===== src/rtl/pong_matrix_display.sv =====
// Pong display back end: per-frame game-state snapshot, 8x8 LED matrix row scan
// with leading blank per row, and a two-digit 7-segment score multiplexer.
module pong_matrix_display #(
  parameter int ROW_CYCLES   = 1000,
  parameter int BLANK_CYCLES = 50,
  parameter int PAD_W        = 3,
  parameter int BLINK_BIT    = 4
) (
  input  logic       i_clk,
  input  logic       i_rst_n,
  input  logic [2:0] i_ball_x,
  input  logic [2:0] i_ball_y,
  input  logic [2:0] i_pad_a,
  input  logic [2:0] i_pad_b,
  input  logic       i_playing,
  input  logic [3:0] i_score_a,
  input  logic [3:0] i_score_b,
  output logic [7:0] o_row_sel,
  output logic [7:0] o_col,
  output logic [6:0] o_seg,
  output logic [1:0] o_dig_sel,
  output logic       o_frame_start
);

  localparam int CW = (ROW_CYCLES > 2) ? $clog2(ROW_CYCLES) : 1;
  localparam logic [CW-1:0] CYC_LAST  = CW'(ROW_CYCLES - 1);
  localparam logic [CW-1:0] CYC_BLANK = CW'(BLANK_CYCLES);
  localparam logic [3:0]    PAD_SPAN  = 4'(PAD_W - 1);

  logic [CW-1:0]      r_cyc_cnt;
  logic [2:0]         r_row_cnt;
  logic [BLINK_BIT:0] r_frame_cnt;

  logic [2:0] r_snap_ball_x;
  logic [2:0] r_snap_ball_y;
  logic [2:0] r_snap_pad_a;
  logic [2:0] r_snap_pad_b;
  logic       r_snap_playing;
  logic [3:0] r_snap_score_a;
  logic [3:0] r_snap_score_b;

  logic       w_snap_now;
  logic       w_row_last;
  logic       w_blank;
  logic       w_ball_on;
  logic [7:0] w_pattern;
  logic [3:0] w_digit;

  // Paddle mask; the right edge is computed at 4 bits so it can exceed 7 and
  // clip naturally instead of wrapping back to column 0.
  function automatic logic [7:0] pad_mask(input logic [2:0] left);
    logic [3:0] lo;
    logic [3:0] hi;
    logic [7:0] m;
    lo = {1'b0, left};
    hi = lo + PAD_SPAN;
    m  = '0;
    for (int c = 0; c < 8; c++) begin
      if ((4'(c) >= lo) && (4'(c) <= hi)) begin
        m[c] = 1'b1;
      end
    end
    return m;
  endfunction

  function automatic logic [6:0] hex7(input logic [3:0] d);
    logic [6:0] s;
    case (d)
      4'h0: s = 7'h3F;
      4'h1: s = 7'h06;
      4'h2: s = 7'h5B;
      4'h3: s = 7'h4F;
      4'h4: s = 7'h66;
      4'h5: s = 7'h6D;
      4'h6: s = 7'h7D;
      4'h7: s = 7'h07;
      4'h8: s = 7'h7F;
      4'h9: s = 7'h6F;
      4'hA: s = 7'h77;
      4'hB: s = 7'h7C;
      4'hC: s = 7'h39;
      4'hD: s = 7'h5E;
      4'hE: s = 7'h79;
      default: s = 7'h71;
    endcase
    return s;
  endfunction

  assign w_snap_now = (r_row_cnt == 3'd0) && (r_cyc_cnt == '0);
  assign w_row_last = (r_cyc_cnt == CYC_LAST);
  assign w_blank    = (r_cyc_cnt < CYC_BLANK);
  assign w_ball_on  = r_snap_playing | r_frame_cnt[BLINK_BIT];
  assign w_digit    = r_row_cnt[0] ? r_snap_score_b : r_snap_score_a;

  always_comb begin
    w_pattern = '0;
    if (r_row_cnt == 3'd0) begin
      w_pattern = w_pattern | pad_mask(r_snap_pad_a);
    end
    if (r_row_cnt == 3'd7) begin
      w_pattern = w_pattern | pad_mask(r_snap_pad_b);
    end
    if (w_ball_on && (r_row_cnt == r_snap_ball_y)) begin
      w_pattern[r_snap_ball_x] = 1'b1;
    end
  end

  always_ff @(posedge i_clk or negedge i_rst_n) begin
    if (!i_rst_n) begin
      r_cyc_cnt      <= '0;
      r_row_cnt      <= '0;
      r_frame_cnt    <= '0;
      r_snap_ball_x  <= '0;
      r_snap_ball_y  <= '0;
      r_snap_pad_a   <= '0;
      r_snap_pad_b   <= '0;
      r_snap_playing <= 1'b0;
      r_snap_score_a <= '0;
      r_snap_score_b <= '0;
      o_row_sel      <= '0;
      o_col          <= '0;
      o_seg          <= '0;
      o_dig_sel      <= '0;
      o_frame_start  <= 1'b0;
    end else begin
      if (w_row_last) begin
        r_cyc_cnt <= '0;
        r_row_cnt <= r_row_cnt + 3'd1;
      end else begin
        r_cyc_cnt <= r_cyc_cnt + CW'(1);
      end

      o_frame_start <= w_snap_now;
      if (w_snap_now) begin
        r_snap_ball_x  <= i_ball_x;
        r_snap_ball_y  <= i_ball_y;
        r_snap_pad_a   <= i_pad_a;
        r_snap_pad_b   <= i_pad_b;
        r_snap_playing <= i_playing;
        r_snap_score_a <= i_score_a;
        r_snap_score_b <= i_score_b;
        r_frame_cnt    <= r_frame_cnt + 1'b1;
      end

      // Outputs follow the pre-edge scan position; the blank slot at cycle 0
      // hides the row-0 pattern on the very edge that refreshes the snapshot.
      o_row_sel <= 8'b1 << r_row_cnt;
      o_dig_sel <= r_row_cnt[0] ? 2'b10 : 2'b01;
      if (w_blank) begin
        o_col <= '0;
        o_seg <= '0;
      end else begin
        o_col <= w_pattern;
        o_seg <= hex7(w_digit);
      end
    end
  end

endmodule


===== config.mk =====
export PLATFORM = ihp-sg13g2
export DESIGN_NAME = pong_matrix_display
export DESIGN_NICKNAME = d
export VERILOG_FILES = /design/src/rtl/pong_matrix_display.sv
export SDC_FILE = /design/constraint.sdc
export NUM_CORES = 1
export LEC_CHECK = 0
export BUFFER_PORTS_ARGS = -buffer_cell sg13g2_buf_2
export CAP_MARGIN = 20
export CORE_MARGIN = 35
export CORE_UTILIZATION = 55
export CTS_CLUSTER_SIZE = 6
export DETAILED_ROUTE_END_ITERATION = 8
export PLACE_DENSITY = 0.8
export SLEW_MARGIN = 0
export SYNTH_ARGS = -nofsm -noshare
export SYNTH_HDL_FRONTEND = slang
export SYNTH_SLANG_ARGS = --single-unit

===== constraint.sdc =====
create_clock -name i_clk -period 1.5 [get_ports i_clk]
set_input_delay 0.375 -clock i_clk [delete_from_list [all_inputs] [get_ports i_clk]]
set_output_delay 0.375 -clock i_clk [all_outputs]
set_load 0.02 [all_outputs]

==> summary.txt, run 1 <==
Status
  • Outcome: finished, violations left
  • Failing checks: max-fanout violations

Route
  • Routed WL: 9330 µm
  • Avg Vias per Cell: 5.95
  • Drc violations: 0
  • Routed vias: 2090
  • Metal4 routed WL: 144 µm
  • DR pass1 iterations: 4
  • Initial drt markers: 103
  • Antenna viol nets, final: 0
  • WL Metal2: 4980 µm
  • Drt wl/cell: 26.6 µm
  • WL Metal3: 4210 µm

CTS
  • Post-CTS Setup Inserts: 0
  • Worst-Skew Late Latency: 0.33 ns
  • Clk sinks: 65
  • Max Root-Sink Buffers: 2
  • Clock slew at reported path FFs: 0.03 ns
  • TritonCTS buffer count: 17
  • H-tree depth: 4
  • CTS tree: built
  • Cts hold-fix bufs: 0
  • Post-CTS Resized: 0
  • CTS root buffer: buf_4

Power
  • Pwr per Cell Area: 604 nW/µm²
  • Cell leakage power: 0.226 µW
  • Peak VDD IR: 0.00539 V

Worst setup path
  • Crit-path cells: nor4_2 -> nand4_1 -> inv_4 -> buf_1 -> mux2_1
  • Reg2Reg Depth: 5
  • FF-to-FF End: r_snap_pad_a[2]
  • Worst setup startpoint: r_cyc_cnt[6]
  • Worst setup endpoint: r_snap_pad_a[2]
  • Crit path DAT: 1.56 ns
  • FF-to-FF setup slack: 0.15 ns
  • Reg2Reg Launch Point: r_cyc_cnt[6]
  • CP Capture Type: flop
  • Startpoint types: flop
  • CP max stage delay: 0.31 ns
  • Kind of critical path: reg2reg
  • Worst path slowest cell: nand4_1
  • Critical-path maximum fanout: 8
  • WP data required: 1.72 ns

Timing
  • Final WS setup: 0.152 ns
  • Final Max Slew Viols: 0
  • Max-fanout violation count: 1
  • Worst-Margin Slew: 0.396 ns
  • Fin Setup TNS: 0 ns
  • Crit share post-route: 0.899
  • Clock Skews: 0.00344 ns
  • Slew margin rel.: 0.842
  • Final hold vios: 0
  • RSZ-0062 raised after global routing: false
  • Finish-stage setup viols: 0
  • Crit path time final: 1.35 ns
  • Max Clock Freq: 742 MHz

Floorplanning
  • Die Span Y: 169 µm
  • Starting Density: 0.574
  • Well tap count: 0
  • Die Wd: 169 µm
  • Core area: 9300 µm²
  • Die Footprint: 28400 µm²
  • Core Rows: 25
  • IO Pins: 49

Layout
  • Layout Nets: 361
  • Layout cell share with drive strength beyond 1: 0.211
  • Reg area: 3180 µm²
  • Filler Cells Inserted: 446
  • ANT cells: 0
  • Area Overhead vs Synth: 18.0%
  • Multi-input combinational cell area: 1960 µm²

Synth
  • Flops & latches, synth: 65
  • Synth Instances: 257
  • Cell variety after synth: 28
  • Post-synthesis sequential area ratio: 0.596
  • Mapped Area: 5340 µm²
  • YS warnings: 1
  • Most used DFF post-synth: dfrbpq_1
  • Syn_nets: 280
  • Syn_area_per_cell: 20.8 µm²

GRT
  • First-pass GRT wire length: 14200 µm
  • Total global routing overflow: 0
  • Vias in the first global route: 2154
  • Largest net degree at the start of global routing: 17
  • GRT Total Usage: 0.0458
  • Initial antenna violation count: 0

Placed design
  • GP Congestion: 0.484
  • Dpl ws: 0.173 ns
  • Hpwl dp: 7220 µm
  • I/O Buffers: 48

Hold path
  • HP Class: in2reg

Job
  • Max-cap violations: 0
-- logic make-up after synthesis --
logic type	Yosys count	synth area share
AOI/OAI and AO/OA	34	0.0669
xor gates and xnor gates	20	0.0544
buffers and inverters	19	0.0374
DFF	65	0.596
muxes	25	0.0850
and+or+nand+nor	94	0.160
-- worst max-delay path: cells and delay by family (launching register included) --
family	cells	cell delay, ns
flops	1	0.23
simple gates	2	0.53
mux	1	0.20
buf+inv	2	0.28
-- area by class of cell --
class                      count  share of cell area
clock buffer                  17              0.0622
clock inverter                15              0.0130
inverter                      10             0.00950
multi-input combinational    173               0.310
sequential                    65               0.505
timing repair buffer          71              0.0994
-- power breakdown --
part           internal (µW)  switching, µW
clock                    833            507
combinational           57.2           60.3
sequential              2330           16.9
total                   3220            584
-- stage by stage --
stage          hold slack, ns  total power (µW)  instances  area, µm²   util
4_1_cts                 0.194              3830        351       6300  0.677
3_3_place_gp            0.276              2480        319       5830  0.627
3_5_place_dp            0.281              2480        319       5830  0.627
5_1_grt                 0.188              3910        351       6300  0.677
6_report                0.205              3800        351       6300  0.677
2_1_floorplan           0.212              2420        257       5340      -
-- synth_stat cells (2+ instances only) --
library cell / number / area [µm²]
nand2b_1: 5 / 45.4
mux2_1: 25 / 454
or2_1: 4 / 36.3
inv_1: 9 / 49.0
buf_1: 3 / 21.8
a21oi_1: 11 / 99.8
nor3_1: 11 / 99.8
and2_1: 7 / 63.5
nor2_1: 18 / 131
nor4_1: 3 / 32.7
and3_1: 2 / 25.4
buf_8: 4 / 94.3
nand2_1: 16 / 116
xor2_1: 6 / 87.1
nand3_1: 7 / 63.5
o21ai_1: 8 / 72.6
nor4_2: 2 / 43.5
a221oi_1: 6 / 87.1
xnor2_1: 14 / 203
nand4_1: 7 / 76.2
nor2b_1: 10 / 90.7
dfrbpq_1: 65 / 3180
a22oi_1: 9 / 97.6
-- how the worst min path moves through the flow --
stage,to,slack (ns),cells past startpoint,startpoint
after floorplan,o_dig_sel[1],0.21,0,r_row_cnt[0]
after global placement,r_frame_cnt[3],0.28,1,r_frame_cnt[3]
after detailed placement,r_frame_cnt[3],0.28,1,r_frame_cnt[3]
after CTS,r_snap_ball_x[0],0.19,3,i_ball_x[0]
after global routing,r_snap_pad_b[1],0.19,3,i_pad_b[1]
final,r_snap_ball_x[0],0.20,3,i_ball_x[0]
-- layer usage --
metal / track usage / part of all wire / up-vias
Metal1: - / - / 1132
Metal2: 0.117 / 0.53 / 939
Metal3: 0.0711 / 0.45 / 19
Metal4: 0 / 0.015 / 0
Metal5: 0 / 0 / -
-- flip-flops by register name, summed over array words and instances, names as in the netlist --
signal	flops
r_row_cnt	3
r_snap_score_b	4
r_snap_pad_a	3
o_frame_start	1
o_dig_sel	2
r_frame_cnt	5
o_seg	7
r_snap_score_a	4
r_snap_playing	1
r_snap_pad_b	3
r_snap_ball_y	3
r_cyc_cnt	10
r_snap_ball_x	3
o_col	8
o_row_sel	8
-- layout by cell type (no fill, tap or decap), drive strengths merged --
cell type,synthesis,layout
nor4,5,5
xnor2,14,14
inv,10,25
nand2,16,16
nand2b,5,5
dfrbpq,65,65
o21ai,8,8
nand3,7,7
nor2b,10,10
a21oi,11,11
nor3,12,12
and4,1,1
and3,2,2
a22oi,9,9
nor2,18,18
a221oi,6,6
xor2,6,6
or2,4,4
mux2,25,25
nand4,7,7
and2,7,7
buf,9,88
(Power assumes the default switching activity.)
==> inputs of run 2 (changes only) <==
==> constraint.sdc (replaced) <==
create_clock -name i_clk -period 1.5 [get_ports i_clk]
set_input_delay 0.15 -clock i_clk [delete_from_list [all_inputs] [get_ports i_clk]]
set_output_delay 0.15 -clock i_clk [all_outputs]
set_load 0.02 [all_outputs]
==> summary.txt, run 2 (synthesized netlist as in run 1, its figures left out) <==
Floorplanning
  • Starting Density: 0.574 (unchanged)
  • Die Footprint: 28400 µm² (unchanged)
  • Die Wd: 169 µm (unchanged)
  • Core area: 9300 µm² (unchanged)
  • IO Pins: 49 (unchanged)
  • Core Rows: 25 (unchanged)
  • Die Span Y: 169 µm (unchanged)
  • Well tap count: 0 (unchanged)

Placed design
  • I/O Buffers: 48 (unchanged)
  • GP Congestion: 0.484 (+0.10%)
  • Hpwl dp: 7240 µm (+0.28%)
  • Placed Area: 5840 µm² (+0.16%)
  • Placed cell count: 323 (+1.3%)

CTS
  • CTS root buffer: buf_4
  • CTS tree: built
  • Post-CTS Resized: 0 (unchanged)
  • Worst-Skew Late Latency: 0.33 ns (about the same)
  • Max Root-Sink Buffers: 2 (unchanged)
  • Clk sinks: 65 (unchanged)
  • H-tree depth: 4 (unchanged)
  • Clock slew at reported path FFs: 0.03 ns (about the same)
  • TritonCTS buffer count: 17 (unchanged)

Timing
  • Final Max Slew Viols: 0 (unchanged)
  • Clock Skews: 0.00450 ns (+0.00106 ns)
  • Crit path time final: 1.28 ns (-0.0676 ns)
  • RSZ-0062 raised after global routing: false
  • Max-fanout violation count: 1 (unchanged)
  • Hold slack: 0.0168 ns (-0.188 ns)
  • Worst-Margin Slew: 0.417 ns (+0.0208 ns)
  • Finish-stage setup viols: 0 (unchanged)
  • Crit share post-route: 0.854 (-0.0451)
  • Fin Setup TNS: 0 ns (unchanged)
  • Slew margin rel.: 0.834 (-0.00831)
  • Max Clock Freq: 781 MHz (+5.3%)
  • Final hold vios: 0 (unchanged)

Layout
  • Area Overhead vs Synth: 24.0%
  • Filler Cells Inserted: 394 (-12%)
  • Biggest regs: r_cyc_cnt x10, o_col x8, o_row_sel x8
  • Register bank with the most flops: r_cyc_cnt
  • Max FFs per register: 10 (unchanged)
  • Final std cells w/o fill: 375 (+6.8%)
  • Cell area after layout: 6620 µm² (+5.1%)
  • Layout Nets: 385 (+6.6%)
  • ANT cells: 0 (unchanged)
  • Most common cell after layout, fill and taps aside: dfrbpq_1
  • Commonest non-fill, non-tap cells in the layout: 65 x dfrbpq_1, 51 x buf_2, 26 x buf_1, 25 x mux2_1, 24 x inv_1
  • Layout cell share with drive strength beyond 1: 0.192 (-0.0188)

GRT
  • Total global routing overflow: 0 (unchanged)
  • GRT Total Usage: 0.0461 (+0.000308)
  • Largest net degree at the start of global routing: 17 (unchanged)
  • Vias in the first global route: 2250 (+4.5%)
  • Initial antenna violation count: 0 (unchanged)
  • First-pass GRT wire length: 14500 µm (+1.7%)

Power
  • Cell leakage power: 0.218 µW (-3.8%)
  • Pwr per Cell Area: 579 nW/µm² (-4.1%)
  • Peak VDD IR: 0.00654 V (+21%)
  • PnR Total Power: 3830 µW (+0.75%)

Route
  • Drc violations: 0 (unchanged)
  • Routed vias: 2275 (+8.9%)
  • DR pass1 iterations: 4 (unchanged)
  • Avg Vias per Cell: 6.07 (+1.9%)
  • Drt wl/cell: 26.0 µm (-2.2%)
  • Antenna viol nets, final: 0 (unchanged)
  • Initial drt markers: 147 (+43%)
  • Routed WL: 9750 µm (+4.5%)

Worst setup path
  • Critical-path maximum fanout: 8 (unchanged)
  • Worst setup startpoint: r_cyc_cnt[1]
  • Startpoint types: flop
  • FF-to-FF End: r_snap_pad_a[1]
  • Reg2Reg Depth: 6 (+1)
  • Crit path DAT: 1.49 ns (-0.07 ns)
  • FF-to-FF setup slack: 0.22 ns (+0.07 ns)
  • CP max stage delay: 0.23 ns (-0.08 ns)
  • Kind of critical path: reg2reg
  • CP Capture Type: flop
  • Worst path slowest cell: nor3_1
  • Worst setup endpoint: r_snap_pad_a[1]
  • Crit-path cells: nor3_1 -> nand4_1 -> buf_2 -> inv_4 -> buf_1 -> mux2_1
  • WP data required: 1.71 ns (about the same)
  • Reg2Reg Launch Point: r_cyc_cnt[1]

Status
  • Failing checks: max-fanout violations
  • Outcome: finished, violations left

Job
  • Max-cap violations: 0 (unchanged)

Hold path
  • HP Class: in2async
## run 2: cell count changes in the layout (fill, tap and decap cells not counted)
cell,before,now
dlygate4sd3_1,0,18
buf_1,18,26
buf_2,52,51
buf_8,17,16
## run 2: final cells by class
class | instances | area, µm² | share of cell area
flip-flops and latches | 65 | 3180 | 0.481
multi-input cells | 173 | 1960 | 0.296
repair buffers | 95 | 945 | 0.143
clock buffers | 17 | 392 | 0.0592
clock inverters | 15 | 81.6 | 0.0123
inverters | 10 | 59.9 | 0.00905
## run 2: layer usage
| layer | part of all wire | wire (µm) | global-route usage | vias to the layer above |
|---|---|---|---|---|
| Metal5 | 0 | 0 | 0 | - |
| Metal4 | 0.025 | 239 | 0.00124 | 0 |
| Metal3 | 0.45 | 4340 | 0.0730 | 42 |
| Metal2 | 0.53 | 5170 | 0.115 | 1052 |
| Metal1 | - | - | - | 1181 |
## run 2: repair_timing
item | 4_1_cts | 5_1_grt
setup endpoints to repair | 0 | 11
hold buffers | 4 | 14
endpoints found under the hold margin | 4 | 14
setup buffers | 0 | 2
## run 2: how the worst min path moves through the flow
stage | slack (ns) | to | from | cells past startpoint
floorplan | 0.21 | o_dig_sel[1] | r_row_cnt[0] | 0
global placement | 0.28 | r_frame_cnt[3] | r_frame_cnt[3] | 1
detailed placement | 0.28 | r_frame_cnt[3] | r_frame_cnt[3] | 1
CTS | 0.0008 | r_snap_pad_a[0] | i_pad_a[0] | 2
global route | 0.001 | r_snap_score_a[3] | i_score_a[3] | 2
finish | 0.02 | r_snap_score_b[2] | i_rst_n | 1
## run 2: power by group
part | internal, µW | total (µW) | switching [µW]
Sequential | 2330 | 2350 | 16.8
Clock | 833 | 1340 | 506
Combinational | 81.1 | 148 | 66.4
## run 2: critical path: cells and delay by family, from the launching register on
family | cells | cell delay [ns]
DFF | 1 | 0.21
and+or+nand+nor | 2 | 0.37
muxes | 1 | 0.21
buffers and inverters | 3 | 0.37
## run 2: through the flow
step	util	setup slack (ns)
floorplan	-	0.368
global placement	0.628	0.211
detailed placement	0.628	0.105
CTS	0.685	0.0896
global route	0.712	0.124
finish	0.712	0.219
==> inputs of run 3 (changes only) <==
Settings changed: CORE_ASPECT_RATIO set to 0.9.
==> summary.txt, run 3 (synthesized netlist as in run 1, its figures left out) <==
Route
  • Routed vias: 2153 (-5.4%)
  • Drc violations: 0 (unchanged)
  • Drt wl/cell: 25.3 µm (-2.9%)
  • DR pass1 iterations: 4 (unchanged)
  • Routed WL: 9300 µm (-4.7%)
  • Antenna viol nets, final: 0 (unchanged)
  • Initial drt markers: 147 (unchanged)
  • Avg Vias per Cell: 5.85 (-3.6%)

Floorplanning
  • Well tap count: 0 (unchanged)
  • Die Wd: 174 µm (+3.2%)
  • Die Footprint: 28400 µm² (about the same)
  • IO Pins: 49 (unchanged)
  • Starting Density: 0.592 (+0.0181)
  • Core Rows: 23 (-8.0%)
  • Core area: 9010 µm² (-3.1%)
  • Die Span Y: 163 µm (-3.0%)

Layout
  • Max FFs per register: 10 (unchanged)
  • Most common cell after layout, fill and taps aside: dfrbpq_1
  • Layout cell share with drive strength beyond 1: 0.188 (-0.00450)
  • Finished Core Util: 0.727 (+0.0152)
  • Commonest non-fill, non-tap cells in the layout: 65 x dfrbpq_1, 48 x buf_2, 25 x mux2_1, 24 x inv_1, 23 x buf_1
  • ANT cells: 0 (unchanged)
  • Biggest regs: r_cyc_cnt x10, o_col x8, o_row_sel x8
  • Final std cells w/o fill: 368 (-1.9%)
  • Layout Nets: 378 (-1.8%)
  • Area Overhead vs Synth: 22.7%
  • Register bank with the most flops: r_cyc_cnt

Worst setup path
  • Kind of critical path: reg2reg
  • Worst path slowest cell: dfrbpq_1
  • WP data required: 1.71 ns (about the same)
  • Crit. path cell count: 5 (-1)
  • CP max stage delay: 0.23 ns (about the same)
  • Reg2Reg Launch Point: r_cyc_cnt[6]
  • Reg2Reg Depth: 5 (-1)
  • Worst setup startpoint: r_cyc_cnt[6]
  • Crit path DAT: 1.47 ns (-0.02 ns)
  • Critical path buffers and inverters: 2 (-1)
  • CP Capture Type: flop
  • Critical-path maximum fanout: 8 (unchanged)
  • Crit-path cells: nor4_2 -> nand4_1 -> inv_4 -> buf_1 -> mux2_1
  • Top delay family on crit path: simple AND/OR/NAND/NOR gates
  • Startpoint types: flop

Timing
  • RSZ-0062 raised after global routing: false
  • Crit share post-route: 0.841 (-0.0131)
  • Max-fanout violation count: 1 (unchanged)
  • Finish-stage setup viols: 0 (unchanged)
  • Max Clock Freq: 793 MHz (+1.6%)
  • Slew margin rel.: 0.855 (+0.0210)
  • Fin Setup TNS: 0 ns (unchanged)
  • Clock Skews: 0.00410 ns (-0.000404 ns)
  • Crit path time final: 1.26 ns (-0.0197 ns)
  • Final Max Slew Viols: 0 (unchanged)
  • Final hold vios: 0 (unchanged)
  • Worst-Margin Slew: 0.364 ns (-0.0526 ns)

CTS
  • Clock slew at reported path FFs: 0.03 ns (about the same)
  • TritonCTS buffer count: 17 (unchanged)
  • Post-CTS Resized: 0 (unchanged)
  • CTS tree: built
  • Clk sinks: 65 (unchanged)
  • Max Root-Sink Buffers: 2 (unchanged)
  • Cts hold-fix bufs: 8 (+4)
  • Worst-Skew Late Latency: 0.33 ns (about the same)
  • Post-CTS Setup Inserts: 0 (unchanged)
  • H-tree depth: 4 (unchanged)
  • CTS root buffer: buf_4

Hold path
  • HP Class: in2reg
  • Worst hold start: i_score_a[1]
  • Hold Crit Depth: 2

GRT
  • Initial antenna violation count: 0 (unchanged)
  • Total global routing overflow: 0 (unchanged)
  • Vias in the first global route: 2201 (-2.2%)
  • First-pass GRT wire length: 14000 µm (-3.7%)
  • Largest net degree at the start of global routing: 17 (unchanged)
  • GRT Total Usage: 0.0444 (-0.00164)

Placed design
  • I/O Buffers: 48 (unchanged)
  • Hpwl dp: 7260 µm (+0.33%)
  • GP Congestion: 0.508 (+5.0%)
  • Placed cell count: 319 (-1.2%)

Status
  • Failing checks: max-fanout violations
  • Outcome: finished, violations left

Power
  • Peak VDD IR: 0.00810 V (+24%)
  • Pwr per Cell Area: 582 nW/µm² (+0.52%)
  • Cell leakage power: 0.203 µW (-6.9%)

Job
  • Max-cap violations: 0 (unchanged)
run 3: changes by cell type in the layout (fill, tap and decap cells not counted):
cell and delta:
buf_1 -3, buf_2 -3, dlygate4sd3_1 -1
run 3: final timing paths:
kind / to / slack [ns]
min in group asynchronous: r_cyc_cnt[7] / 0.36
worst max register to register: r_snap_score_b[0] / 0.24
max in group asynchronous: r_frame_cnt[1] / 0.63
worst min-delay path: r_snap_score_a[1] / 0.01
worst max-delay path: r_snap_score_b[0] / 0.24
worst min register to register: r_frame_cnt[4] / 0.30
run 3: final cells by class:
type                       count  area, µm²
timing repair buffer          88        880
multi-input combinational    173       1960
clock inverter                15       81.6
fill                         379       2460
sequential                    65       3180
inverter                      10       59.9
clock buffer                  17        392
run 3: power by group:
part | switching (µW) | internal, µW | total [µW]
Sequential | 17.0 | 2330 | 2350
Combinational | 64.5 | 77.5 | 142
Clock | 494 | 832 | 1330
run 3: per-layer routing:
metal / share of wire / global-route usage / vias up / wire, µm
Metal1: - / - / 1155 / -
Metal2: 0.51 / 0.104 / 956 / 4730
Metal3: 0.47 / 0.0765 / 42 / 4360
Metal4: 0.023 / 0 / 0 / 210
Metal5: 0 / 0 / - / 0
run 3: metrics by stage:
step | worst slack (ns) | total power, µW | area [µm²] | hold WS [ns]
floorplan | 0.368 | 2420 | 5340 | 0.212
global placement | 0.274 | 2480 | 5800 | 0.277
detailed placement | 0.236 | 2480 | 5800 | 0.293
CTS | 0.221 | 3820 | 6410 | 0.000484
global route | 0.111 | 3920 | 6550 | 0.000939
finish | 0.239 | 3810 | 6550 | 0.0122
